File: src/rtl/mux_n_scan.sv
// mux_n_scan: registered N-channel mux with manual select and round-robin scan mode
module mux_n_scan #(
  parameter int INPUT_BITS = 2,
  parameter int CHANNELS = 8,
  parameter int DWELL = 4,
  localparam int SEL_BITS = (CHANNELS > 1) ? $clog2(CHANNELS) : 1,
  localparam int CNT_BITS = (DWELL > 1) ? $clog2(DWELL) : 1
) (
  input  logic                           clk,
  input  logic                           rst_n,
  input  logic [CHANNELS*INPUT_BITS-1:0] E,
  input  logic [SEL_BITS-1:0]            S,
  input  logic                           MODE,
  input  logic                           EN,
  output logic [INPUT_BITS-1:0]          F,
  output logic [SEL_BITS-1:0]            CH,
  output logic                           VALID,
  output logic                           WRAP
);
  typedef enum logic {MANUAL, SCAN} state_t;
  state_t state, state_nx;
  logic [CNT_BITS-1:0] cnt, cnt_nx;
  logic [SEL_BITS-1:0] ch_nx;
  logic wrap_nx;
  logic last_ch, dwell_done;
  logic [INPUT_BITS-1:0] e_arr [CHANNELS];
  for (genvar i = 0; i < CHANNELS; i++) begin : g_unpack
    assign e_arr[i] = E[i*INPUT_BITS +: INPUT_BITS];
  end
  assign last_ch = 32'(CH) == CHANNELS - 1;
  assign dwell_done = 32'(cnt) == DWELL - 1;
  // next channel, dwell count and wrap pulse; scan entry restarts the dwell window at the current channel
  always_comb begin
    state_nx = state;
    ch_nx = CH;
    cnt_nx = cnt;
    wrap_nx = 1'b0;
    if (EN) begin
      state_nx = MODE ? SCAN : MANUAL;
      if (!MODE) begin
        ch_nx = (32'(S) < CHANNELS) ? S : CH;
        cnt_nx = '0;
      end else if (state == MANUAL) begin
        cnt_nx = '0;
      end else if (dwell_done) begin
        cnt_nx = '0;
        ch_nx = last_ch ? '0 : CH + 1'b1;
        wrap_nx = last_ch;
      end else begin
        cnt_nx = cnt + 1'b1;
      end
    end
  end
  // state, channel and data registers; F is loaded from the same ch_nx as CH so they always agree
  always_ff @(posedge clk) begin
    if (!rst_n) begin
      state <= MANUAL;
      cnt <= '0;
      CH <= '0;
      F <= '0;
      VALID <= 1'b0;
      WRAP <= 1'b0;
    end else begin
      state <= state_nx;
      cnt <= cnt_nx;
      CH <= ch_nx;
      VALID <= EN;
      WRAP <= wrap_nx;
      if (EN) F <= e_arr[ch_nx];
    end
  end
endmodule

File: config.mk
export PLATFORM = ihp-sg13g2
export DESIGN_NAME = mux_n_scan
export DESIGN_NICKNAME = d
export VERILOG_FILES = /design/src/rtl/mux_n_scan.sv
export SDC_FILE = /design/constraint.sdc
export NUM_CORES = 1
export LEC_CHECK = 0
export BUFFER_PORTS_ARGS = -buffer_cell sg13g2_buf_4
export CORE_AREA = 22 22 85 88
export DETAILED_ROUTE_END_ITERATION = 12
export DIE_AREA = 0 0 107 110
export GPL_TIMING_DRIVEN = 1
export REMOVE_ABC_BUFFERS = 1
export SYNTH_ARGS = -nofsm -noshare
export SYNTH_HDL_FRONTEND = slang
export SYNTH_SLANG_ARGS = --single-unit
export TNS_END_PERCENT = 5
File: constraint.sdc
create_clock -name clk -period 1.3 [get_ports clk]
set_clock_uncertainty 0.15 [all_clocks]
set_input_delay 0.13 -clock clk [delete_from_list [all_inputs] [get_ports clk]]
set_output_delay 0.13 -clock clk [all_outputs]
set_load 0.1 [all_outputs]
==> run summary, run 1 <==
The cell area after synthesis is 1280 um^2. The antenna cell count is 0. The worst-case IR drop observed on VDD is 0.00163 V. The final number of setup-violating endpoints came out at 0. The number of nets in the layout is 157. The clock-pin slew of the registers on the worst-case setup and hold paths is 0.06 ns. The buffers plus inverters on the worst setup path is 1. The DRC violations left is 0. Setup repair after global routing could not meet its margin everywhere. The fraction of synthesized cell area taken by the top area cell type is 38.3%. The via total after detailed routing is 684. The relative area change from synthesis to final layout is 49.1%.

The total power is 0.000772 W. The routed length on Metal3 is 1.42 mm. The overall overflow remaining after global route is 0. For this block, the routed nets add up to 3.07 mm of wire. STA classifies the critical path endpoint as a flip-flop.

The slew at the pin with the worst max-slew slack came out at 0.156 ns. The root buffer cell chosen for the clock tree is buf_2. Grouping stages by cell kind, the critical path spends the most delay in simple AND/OR/NAND/NOR gates. For the final routed database, the setup TNS stands at 0 ns.

The total routing usage reported by global routing came out at 3.88%. The flop and latch count out of synthesis came out at 10. The number of buffers inserted during clock tree synthesis came out at 3. In the post-route analysis, the smallest setup slack over all paths is 0.0211 ns. The number of warnings issued by yosys is 1. For this run, the slowest stage of the critical path takes 0.21 ns. The largest driver fanout on the critical path came out at 7. TritonCTS built the clock tree.

The maximum clock path buffer count came out at 2. The via density per instance is 5.18. The flow ran to the end, and the final reports show no timing, DRC or antenna violations. In this run the worst hold path is classified as in2reg. For the worst setup path, the data required time is 1.18 ns.

Including well taps, the total number of placed cells is 127. The number of placed I/O pins is 30. Among all stages on the critical path, the largest delay is contributed by dfrbpq_2.

The max-fanout violation count came to 0. The die covers 11800 um^2. Entering global routing, the biggest net connects 9 pins.

After synthesis, the cell types taking the most area are dfrbpq_1 (38%), nor2_1 (6.8%), mux4_1 (6.0%). The per-instance average area after synthesis is 16.0 um^2. The critical path goes through and3_1 -> o21ai_1 -> or4_1 -> buf_8 -> mux2_2 -> nor2_2 -> nor4_2. For this design the ratio of total power to cell area is 405 nW/um^2. Tracing the worst setup path back leads to its startpoint at cnt[1].

The floorplan step set the die height to 110 um. The tree built by TritonCTS fans out to 10 sinks. The relative slew slack is 93.8%. For this block, wires on Metal2 add up to 1.59 mm. The length of the first detailed-routing pass in iterations came out at 4. The shortest period the worst path allows is 1.28 ns. In this run the critical register-to-register path is launched from cnt[1]. The count of final max-slew check failures came out at 0. The Metal4 wire length is 57 um.

The fraction of layout instances using a drive strength above 1 came out at 40.2%. The number of violations reported at the end of detailed-routing iteration 0 came out at 66. In this run the most critical hold path is launched from EN.

The static power due to leakage came out at 144 nW. During tapcell insertion the tool placed 0 well taps. The floorplan step defined a core boundary enclosing 4040 um^2.

OpenSTA, run right after detailed placement, puts the worst setup slack at -0.0675 ns. For this configuration, the core starts out at a cell density of 31.7%. The number of buffers inserted by port buffering came out at 29. The cell count after synthesis came out at 80. After synthesis, flip-flops and latches occupy 38.3% of the total area. The global-route wire length before repair came out at 4.86 mm. The synthesized design spends more area on one cell type than any other, namely dfrbpq_1. The critical path in this run is classified as reg2reg.

The clock latency of the later-clocked register in the worst-skew pair is 0.16 ns. The detailed placer's ending HPWL is 2.60 mm. Routability-driven placement finished with a final weighted congestion of 0.512.

The maximum clock rate came out at 782 MHz. The floorplan has 17 rows. The number of antenna violations at the first check in global routing is 0. The portion of the clock cycle consumed by the worst path in the final layout came out at 98.4%. The number of maximum-capacitance violations came out at 0.

STA classifies the critical path startpoint as a flip-flop. The core utilization of the finished layout is 47.2%. The via count of the first global-routing pass came to 762. Synthesis instantiated 28 different standard cells from the library. The number of H-tree levels is 1. The final hold violation count is 0.

The wire length per cell came out at 23.2 um. The data arrival time of the worst path came out at 1.16 ns. The count of non-filler cells in the finished layout is 132. The floorplan die width came out at 107 um. The count of nets left with antenna violations once routing finished came out at 0.
what timing repair did:
| action | 4_1_cts | 5_1_grt |
|---|---|---|
| cloned | 0 | 0 |
| endpoints found under the hold margin | 2 | 0 |
| pin swaps | 7 | 2 |
| gates resized for setup | 9 | 3 |
| hold buffers | 1 | 0 |
| setup buffers | 1 | 0 |
| setup endpoints to repair | 2 | 2 |
metrics by stage:
stage | hold WS, ns | cell area [um^2]
after floorplan | 0.0665 | 1280
after global placement | 0.152 | 1800
after detailed placement | 0.148 | 1800
after CTS | 0.0304 | 1900
after global routing | 0.0336 | 1910
final | 0.0395 | 1910
tightest hold or removal path: stages:
cell and delay (ns):
buf_4 0.07, inv_2 0.07, nor2_1 0.05
cell usage after synthesis:
library cell,count
a21oi_1,7
a22oi_1,1
and2_1,3
and3_1,2
buf_4,1
buf_8,2
dfrbpq_1,10
inv_1,4
inv_2,1
mux2_1,2
mux2_2,2
mux4_1,2
nand2_1,7
nand2b_1,2
nand3_1,1
nand3b_1,1
nand4_1,1
nor2_1,12
nor2b_1,2
nor3_1,3
nor4_1,1
nor4_2,3
o21ai_1,5
or3_1,1
or4_1,1
tiehi,1
xnor2_1,1
xor2_1,1
layout by cell type (no fill, tap or decap), types with 3 or more instances in the layout:
cell | synthesis | layout
dfrbpq_2 | 0 | 3
nand2_1 | 7 | 7
tiehi | 1 | 10
buf_1 | 0 | 9
and2_1 | 3 | 3
inv_1 | 4 | 4
buf_2 | 0 | 5
buf_4 | 1 | 30
nor2_1 | 12 | 6
nor2_2 | 0 | 6
dfrbpq_1 | 10 | 7
nor3_1 | 3 | 3
o21ai_1 | 5 | 5
a21oi_1 | 7 | 5
nor4_2 | 3 | 3
power breakdown:
part	internal [W]	switching, W
Combinational	0.000108	0.000111
Sequential	0.000434	0.00000860
Clock	0.0000460	0.0000642
Total	0.000588	0.000184
final cells by class:
cell class | instances | area, um^2
clock buffer | 3 | 27.2
fill | 256 | 2130
inverter | 5 | 29.0
multi-input combinational | 61 | 724
sequential | 10 | 495
tie | 10 | 72.6
timing repair buffer | 43 | 559
state kept, by name, summed over array words and instances, names as in the netlist:
register,cells
F,2
CH,3
WRAP,1
cnt,2
VALID,1
state,1
routing by layer:
layer / track usage, % / vias up / part of all wire (%)
Metal5: 0 / - / 0
Metal4: 0 / 0 / 1.9
Metal3: 6.11 / 13 / 46
Metal2: 9.80 / 288 / 52
Metal1: - / 383 / -
cell families (layout without fill, tap and decap cells):
logic type                after synthesis  in the layout  share of synthesized area, %
muxes                                   6              6                          11.9
and+or+nand+nor                        40             40                          30.5
buffers and inverters                   8             51                          7.09
AOI/OAI and AO/OA                      13             13                          9.36
xor gates and xnor gates                2              2                          2.27
DFF                                    10             10                          38.3
other                                   1             10                         0.567
path summary, 6_finish.rpt:
kind                            cells after the start  slack, ns    end
worst max-delay path                                7       0.02   F[0]
worst min-delay path                                3       0.04  VALID
worst max register to register                      7       0.02   F[0]
worst min register to register                      2       0.21   WRAP
(Power assumes the default switching activity.)
==> run 2: changes to the inputs <==
--- a/config.mk
+++ b/config.mk
@@ -10,7 +10,6 @@
 export DETAILED_ROUTE_END_ITERATION = 12
 export DIE_AREA = 0 0 107 110
 export GPL_TIMING_DRIVEN = 1
-export REMOVE_ABC_BUFFERS = 1
 export SYNTH_ARGS = -nofsm -noshare
 export SYNTH_HDL_FRONTEND = slang
 export SYNTH_SLANG_ARGS = --single-unit
==> run summary, run 2 (synthesis gave the netlist of run 1 again) <==
The count of cells along the worst register-to-register path came out at 8 (was 7). The max-fanout violation count was 0 (unchanged). The most numerous cell type found on the critical path is nor4_2.

The initial core utilization was 31.7% (unchanged). Most frequent cells in the layout: buf_4 (30), buf_1 (14), tiehi (10), nand2_1 (7) (was buf_4 (30), tiehi (10), buf_1 (9), dfrbpq_1 (7), nand2_1 (7)). The via count of the first global-routing pass is 742 (was 762). Run status: finished, violations left (was finished, final reports clean). The wire length per cell is 22.4 um (was 23.2 um).

The critical setup path kind is reg2reg (unchanged). The length of the first detailed-routing pass in iterations is 4 (unchanged). The Metal4 wire length came to 73 um (was 57 um). The total detailed-routing wirelength was 3.10 mm (was 3.07 mm). The number of nets in the layout came to 162 (was 157).

The nature of the critical path endpoint was a flip-flop (unchanged). The cell with the largest stage delay on the worst path was dfrbpq_2 (unchanged). The total routing usage reported by global routing came out at 3.78% (was 3.88%). The CTS sink count is 10 (unchanged). The count of non-filler cells in the finished layout is 138 (was 132). The fraction of layout instances using a drive strength above 1 came out at 39.9% (was 40.2%).

The critical path's top delay family was simple AND/OR/NAND/NOR gates (unchanged). The static power due to leakage is 143 nW (was 144 nW). The number of buffers inserted by port buffering is 29 (unchanged). The sum of negative setup slack is -0.0242 ns (was 0 ns). The die footprint came out at 11800 um^2 (unchanged). The number of stages on the worst hold path was 4 (was 3). The tap cell count was 0 (unchanged). The largest driver fanout on the critical path is 4 (was 7).

The detailed placer's ending HPWL is 2.66 mm (was 2.60 mm). The number of H-tree levels came to 1 (unchanged). RSZ-0062 raised after global routing: yes (unchanged).

The number of maximum-capacitance violations came to 0 (unchanged). The core utilization of the finished layout came out at 48.3% (was 47.2%). The DRC violations left came out at 0 (unchanged). The vertical extent of the die was 110 um (unchanged). The row count is 17 (unchanged). The routed length on Metal3 came out at 1.24 mm (was 1.42 mm). The overall overflow remaining after global route was 0 (unchanged). The area of the core came to 4040 um^2 (unchanged). The final hold violation count is 0 (unchanged). The post-route worst setup slack is -0.0166 ns (was 0.0211 ns). The number of cells on the critical path is 8 (was 7). The number of buffers inserted during clock tree synthesis is 3 (unchanged). Cell-by-cell trace of the critical path: nand4_1 -> buf_4 -> nor4_2 -> or4_1 -> buf_1 -> mux2_2 -> nor2_2 -> nor4_2 (was and3_1 -> o21ai_1 -> or4_1 -> buf_8 -> mux2_2 -> nor2_2 -> nor4_2).

The via total after detailed routing is 726 (was 684). The type of the tightest min-delay check is in2reg (unchanged). The most flop-heavy register is CH (unchanged). The clock latency of the later-clocked register in the worst-skew pair was 0.16 ns (about the same). The most common cell after layout, fill and taps aside is buf_4 (unchanged). The relative area change from synthesis to final layout is 52.5% (was 49.1%). The relative slew slack is 93.8% (about the same).

The CTS tree is done (unchanged). The maximum resistive drop on vdd came out at 0.00208 V (was 0.00163 V). The clock-pin slew of the registers on the worst-case setup and hold paths came to 0.06 ns (about the same). The portion of the clock cycle consumed by the worst path in the final layout came out at 101% (was 98.4%). The worst setup slack for register-to-register paths was -0.02 ns (was 0.02 ns).

The library cell used as clock root buffer is buf_2 (unchanged). The buffers plus inverters on the worst setup path is 2 (was 1). The flip-flop count of the largest register after layout is 3 (unchanged). The number of placed I/O pins came to 30 (unchanged).

The number of cells in the design after placement is 129 (was 127). The pin count of the biggest net entering global routing came out at 9 (unchanged). The final number of setup-violating endpoints is 2 (was 0). The maximum clock path buffer count came to 2 (unchanged). The checks that failed: negative setup slack.

The global-route wire length before repair came out at 4.76 mm (was 4.86 mm). The total routed wire length on the Metal2 layer is 1.79 mm (was 1.59 mm). The shortest period the worst path allows is 1.32 ns (was 1.28 ns). The endpoint required time on the critical path came out at 1.18 ns (about the same).

The final weighted congestion in routability-driven placement is 0.485 (was 0.512). The maximum cell stage delay along the critical path is 0.20 ns (was 0.21 ns). The number of violations reported at the end of detailed-routing iteration 0 was 50 (was 66). The maximum clock rate came out at 760 MHz (was 782 MHz). Biggest registers after layout: CH x3, F x2, cnt x2 (unchanged). The floorplan die width came out at 107 um (unchanged).

The antenna cell count came to 0 (unchanged). The data arrival time of the worst path came out at 1.20 ns (was 1.16 ns). The count of final max-slew check failures came out at 0 (unchanged). The antenna violation net count after detailed routing is 0 (unchanged).

The power density of the placed cells is 404 nW/um^2 (was 405 nW/um^2). The startpoint class of the critical path is a flip-flop (unchanged). The via density per instance came out at 5.26 (was 5.18).

The slew at the pin with the worst max-slew slack came out at 0.156 ns (about the same). The number of antenna violations at the first check in global routing came out at 0 (unchanged).
-- run 2: changes by cell type in the layout (fill, tap and decap cells not counted), sizes merged --
cell	change
buf	+6
-- run 2: timing repair --
item	CTS	global route
resized for setup	4	4
pin swaps	3	2
hold buffers	1	0
setup buffers	4	0
endpoints found under the hold margin	3	0
endpoints found under the setup margin	2	2
-- run 2: where the power goes --
| group | switching, W | internal [W] |
|---|---|---|
| logic | 0.000114 | 0.000111 |
| registers | 0.00000750 | 0.000434 |
| clock network | 0.0000672 | 0.0000546 |
| total | 0.000189 | 0.000599 |
-- run 2: layout make-up --
| type | count | area [um^2] |
|---|---|---|
| clock buffers | 4 | 34.5 |
| fillers | 242 | 2090 |
| inverters | 5 | 29.0 |
| multi-input cells | 61 | 719 |
| flip-flops and latches | 10 | 499 |
| tie cells | 10 | 72.6 |
| repair buffers | 48 | 597 |
-- run 2: routing by layer --
metal   vias up  part of all wire, %  global-route usage, %
Metal1      395                    -                      -
Metal2      315                   58                   10.3
Metal3       16                   40                   5.38
Metal4        0                  2.4                      0
Metal5        -                    0                      0
-- run 2: path summary, 6_finish.rpt --
kind / to / startpoint
worst min register to register: F[1] / F[1]
worst max-delay path: F[1] / cnt[0]
worst min-delay path: CH[0] / EN
worst max register to register: F[1] / cnt[0]
-- run 2: metrics by stage --
stage                     hold slack (ns)  power (W)  cell area [um^2]  worst slack, ns
final                               0.102   0.000788              1950          -0.0166
after global routing                0.113   0.000818              1950           -0.115
after CTS                          0.0926   0.000792              1940          0.00169
after detailed placement            0.148   0.000654              1820           -0.109
after global placement              0.151   0.000650              1820          -0.0505
after floorplan                    0.0665   0.000590              1360           -0.193
-- run 2: worst register-to-register path, stage delays in order, from the launching register on --
cell and delay (ns):
dfrbpq_2 0.20, nand4_1 0.12, buf_4 0.11, nor4_2 0.09
or4_1 0.14, buf_1 0.09, mux2_2 0.12, nor2_2 0.03
nor4_2 0.12
==> run 3: changes to the inputs <==
==> constraint.sdc (replaced) <==
create_clock -name clk -period 1.3 [get_ports clk]
set_clock_uncertainty 0.15 [all_clocks]
set_input_delay 0.065 -clock clk [delete_from_list [all_inputs] [get_ports clk]]
set_output_delay 0.065 -clock clk [all_outputs]
set_load 0.1 [all_outputs]
==> run summary, run 3 (synthesis gave the netlist of run 1 again) <==
The number of violations reported at the end of detailed-routing iteration 0 came out at 63 (was 50). The busiest metal layer after global routing is Metal2 (unchanged). The antenna cell count came out at 0 (unchanged). Most frequent cells in the layout: buf_4 (29), buf_1 (12), tiehi (10), nor2_1 (9) (was buf_4 (30), buf_1 (14), tiehi (10), nand2_1 (7)). The tap cell count is 0 (unchanged). The final weighted congestion in routability-driven placement came out at 0.471 (was 0.485).

The clock latency of the later-clocked register in the worst-skew pair came out at 0.17 ns (was 0.16 ns). The type of the tightest min-delay check is in2reg (unchanged). The maximum clock path buffer count came to 2 (unchanged). The clock share of power was 16.8% (was 15.5%). The static power due to leakage came to 147 nW (was 143 nW). The library cell used as clock root buffer is buf_2 (unchanged). The overall overflow remaining after global route is 0 (unchanged). Run status: finished, violations left (unchanged).

The CTS tree is done (unchanged). The count of non-filler cells in the finished layout is 136 (was 138). The pin count of the biggest net entering global routing is 9 (unchanged). The fraction of layout instances using a drive strength above 1 is 36.0% (was 39.9%). The endpoint required time on the critical path came to 1.18 ns (about the same). The CTS sink count came out at 10 (unchanged). The total routed wire length on the Metal2 layer is 1.81 mm (was 1.79 mm). The global routing Metal3 resource utilization is 5.51% (was 5.38%). The clock-pin slew of the registers on the worst-case setup and hold paths is 0.07 ns (was 0.06 ns). The floorplan die width is 107 um (unchanged). The via count of the first global-routing pass was 759 (was 742). The layout filler cell count came out at 234 (was 242).

The relative area change from synthesis to final layout is 50.1% (was 52.5%). The switching share of total power came out at 24.8% (was 23.9%). The area of the core is 4040 um^2 (unchanged).

Violations in the final reports: negative setup slack (unchanged). The row count came out at 17 (unchanged). The startpoint class of the critical path is a flip-flop (unchanged). The internal power is 0.000596 W (was 0.000599 W). The largest driver fanout on the critical path is 7 (was 4). The length of the first detailed-routing pass in iterations came out at 4 (unchanged). The number of buffers inserted by port buffering is 29 (unchanged). The most flop-heavy register is CH (unchanged).

The number of antenna violations at the first check in global routing came out at 0 (unchanged). The critical setup path kind was reg2reg (unchanged). The sum of negative setup slack is -0.0577 ns (was -0.0242 ns). The portion of the clock cycle consumed by the worst path in the final layout came out at 103% (was 101%). The relative slew slack is 94.5% (was 93.8%). The number of maximum-capacitance violations came out at 0 (unchanged). The DRC violations left is 0 (unchanged). The slew at the pin with the worst max-slew slack came out at 0.137 ns (was 0.156 ns). The wire length per cell came out at 22.7 um (was 22.4 um). The data arrival time of the worst path was 1.22 ns (was 1.20 ns). Biggest registers after layout: CH x3, F x2, cnt x2 (unchanged).

The total routing usage reported by global routing came out at 3.85% (was 3.78%). The routed length on Metal3 came out at 1.24 mm (about the same). The number of nets in the layout came out at 160 (was 162). The Metal4 wire length came out at 31 um (was 73 um). The maximum resistive drop on vdd is 0.00295 V (was 0.00208 V). The number of cells in the design after placement came to 128 (was 129). The power density of the placed cells is 413 nW/um^2 (was 404 nW/um^2). The vertical extent of the die is 110 um (unchanged). The Metal2 global-route usage came out at 10.4% (was 10.3%).

The detailed placer's ending HPWL came out at 2.59 mm (was 2.66 mm). The shortest period the worst path allows came out at 1.34 ns (was 1.32 ns). The fraction of power consumed by sequential logic came out at 55.6% (was 56.0%). The final hold violation count came out at 0 (unchanged). The antenna violation net count after detailed routing came out at 0 (unchanged). The number of buffers inserted during clock tree synthesis was 3 (unchanged). The count of final max-slew check failures is 0 (unchanged). The max-fanout violation count came out at 0 (unchanged). The nature of the critical path endpoint was a flip-flop (unchanged). The setup slack after placement is -0.0992 ns (was -0.109 ns). The die footprint came out at 11800 um^2 (unchanged).

The via density per instance was 5.36 (was 5.26). The number of H-tree levels was 1 (unchanged). The post-route worst setup slack came out at -0.0359 ns (was -0.0166 ns). The flip-flop count of the largest register after layout came out at 3 (unchanged). The part of the total power dissipated in combinational logic came out at 27.6% (was 28.5%).

The global-route wire length before repair was 4.95 mm (was 4.76 mm). The reported net switching power came out at 0.000197 W (was 0.000189 W). The most common cell after layout, fill and taps aside is buf_4 (unchanged). The number of placed I/O pins is 30 (unchanged). The via total after detailed routing came out at 729 (was 726). The total detailed-routing wirelength is 3.08 mm (was 3.10 mm).

RSZ-0062 raised after global routing: yes (unchanged). The initial core utilization was 31.7% (unchanged). The Metal4 layer usage reported by global route is 0% (unchanged).

The maximum clock rate was 749 MHz (was 760 MHz). The final number of setup-violating endpoints came out at 2 (unchanged).
==> run 3: final timing paths <==
check / from / endpoint / slack, ns / cells past startpoint
hold / removal: EN / CH[0] / 0.02 / 4
hold reg to reg: CH[1] / WRAP / 0.16 / 2
setup / recovery: state / F[1] / -0.04 / 8
setup reg to reg: state / F[1] / -0.04 / 8
==> run 3: what timing repair did <==
| item | in CTS | in global routing |
|---|---|---|
| setup buffers | 2 | 0 |
| pin swaps | 2 | 1 |
| endpoints found under the setup margin | 2 | 2 |
| hold endpoints to repair | 5 | 0 |
| hold buffers | 2 | 0 |
| gates resized for setup | 1 | 2 |
==> run 3: metal layers <==
| layer | vias up | share of wire, % |
|---|---|---|
| Metal1 | 391 | - |
| Metal2 | 326 | 59 |
| Metal3 | 12 | 40 |
| Metal4 | 0 | 1.0 |
| Metal5 | - | 0 |
==> run 3: power groups by stage <==
stage	logic [W]	clock network (W)	registers, W
final	0.000219	0.000133	0.000441
after global routing	0.000234	0.000151	0.000441
after CTS	0.000220	0.000137	0.000440
after detailed placement	0.000204	0	0.000449
after global placement	0.000202	0	0.000448
after floorplan	0.0000937	0	0.000496
==> run 3: layout make-up <==
class                      count  area, um^2  area share [%]
multi-input combinational     61         702            36.6
timing repair buffer          46         584            30.4
sequential                    10         497            25.9
tie                           10        72.6            3.78
clock buffer                   4        34.5            1.80
inverter                       5        29.0            1.51
==> run 3: per-stage QoR <==
stage	area [um^2]	power (W)	utilization [%]	hold WS, ns
after floorplan	1360	0.000590	-	0.00153
after global placement	1810	0.000650	44.9	0.0837
after detailed placement	1810	0.000652	44.9	0.0870
after CTS	1920	0.000797	47.4	0.0157
after global routing	1920	0.000825	47.5	0.00959
final	1920	0.000793	47.5	0.0178
==> run 3: critical path, cell delays in order, from the launching register on <==
cell and delay (ns):
dfrbpq_1 0.21, nand4_1 0.11, buf_2 0.11, nor4_2 0.10, or4_1 0.13, buf_8 0.09, mux2_2 0.11, nor2_2 0.04
nor4_2 0.14
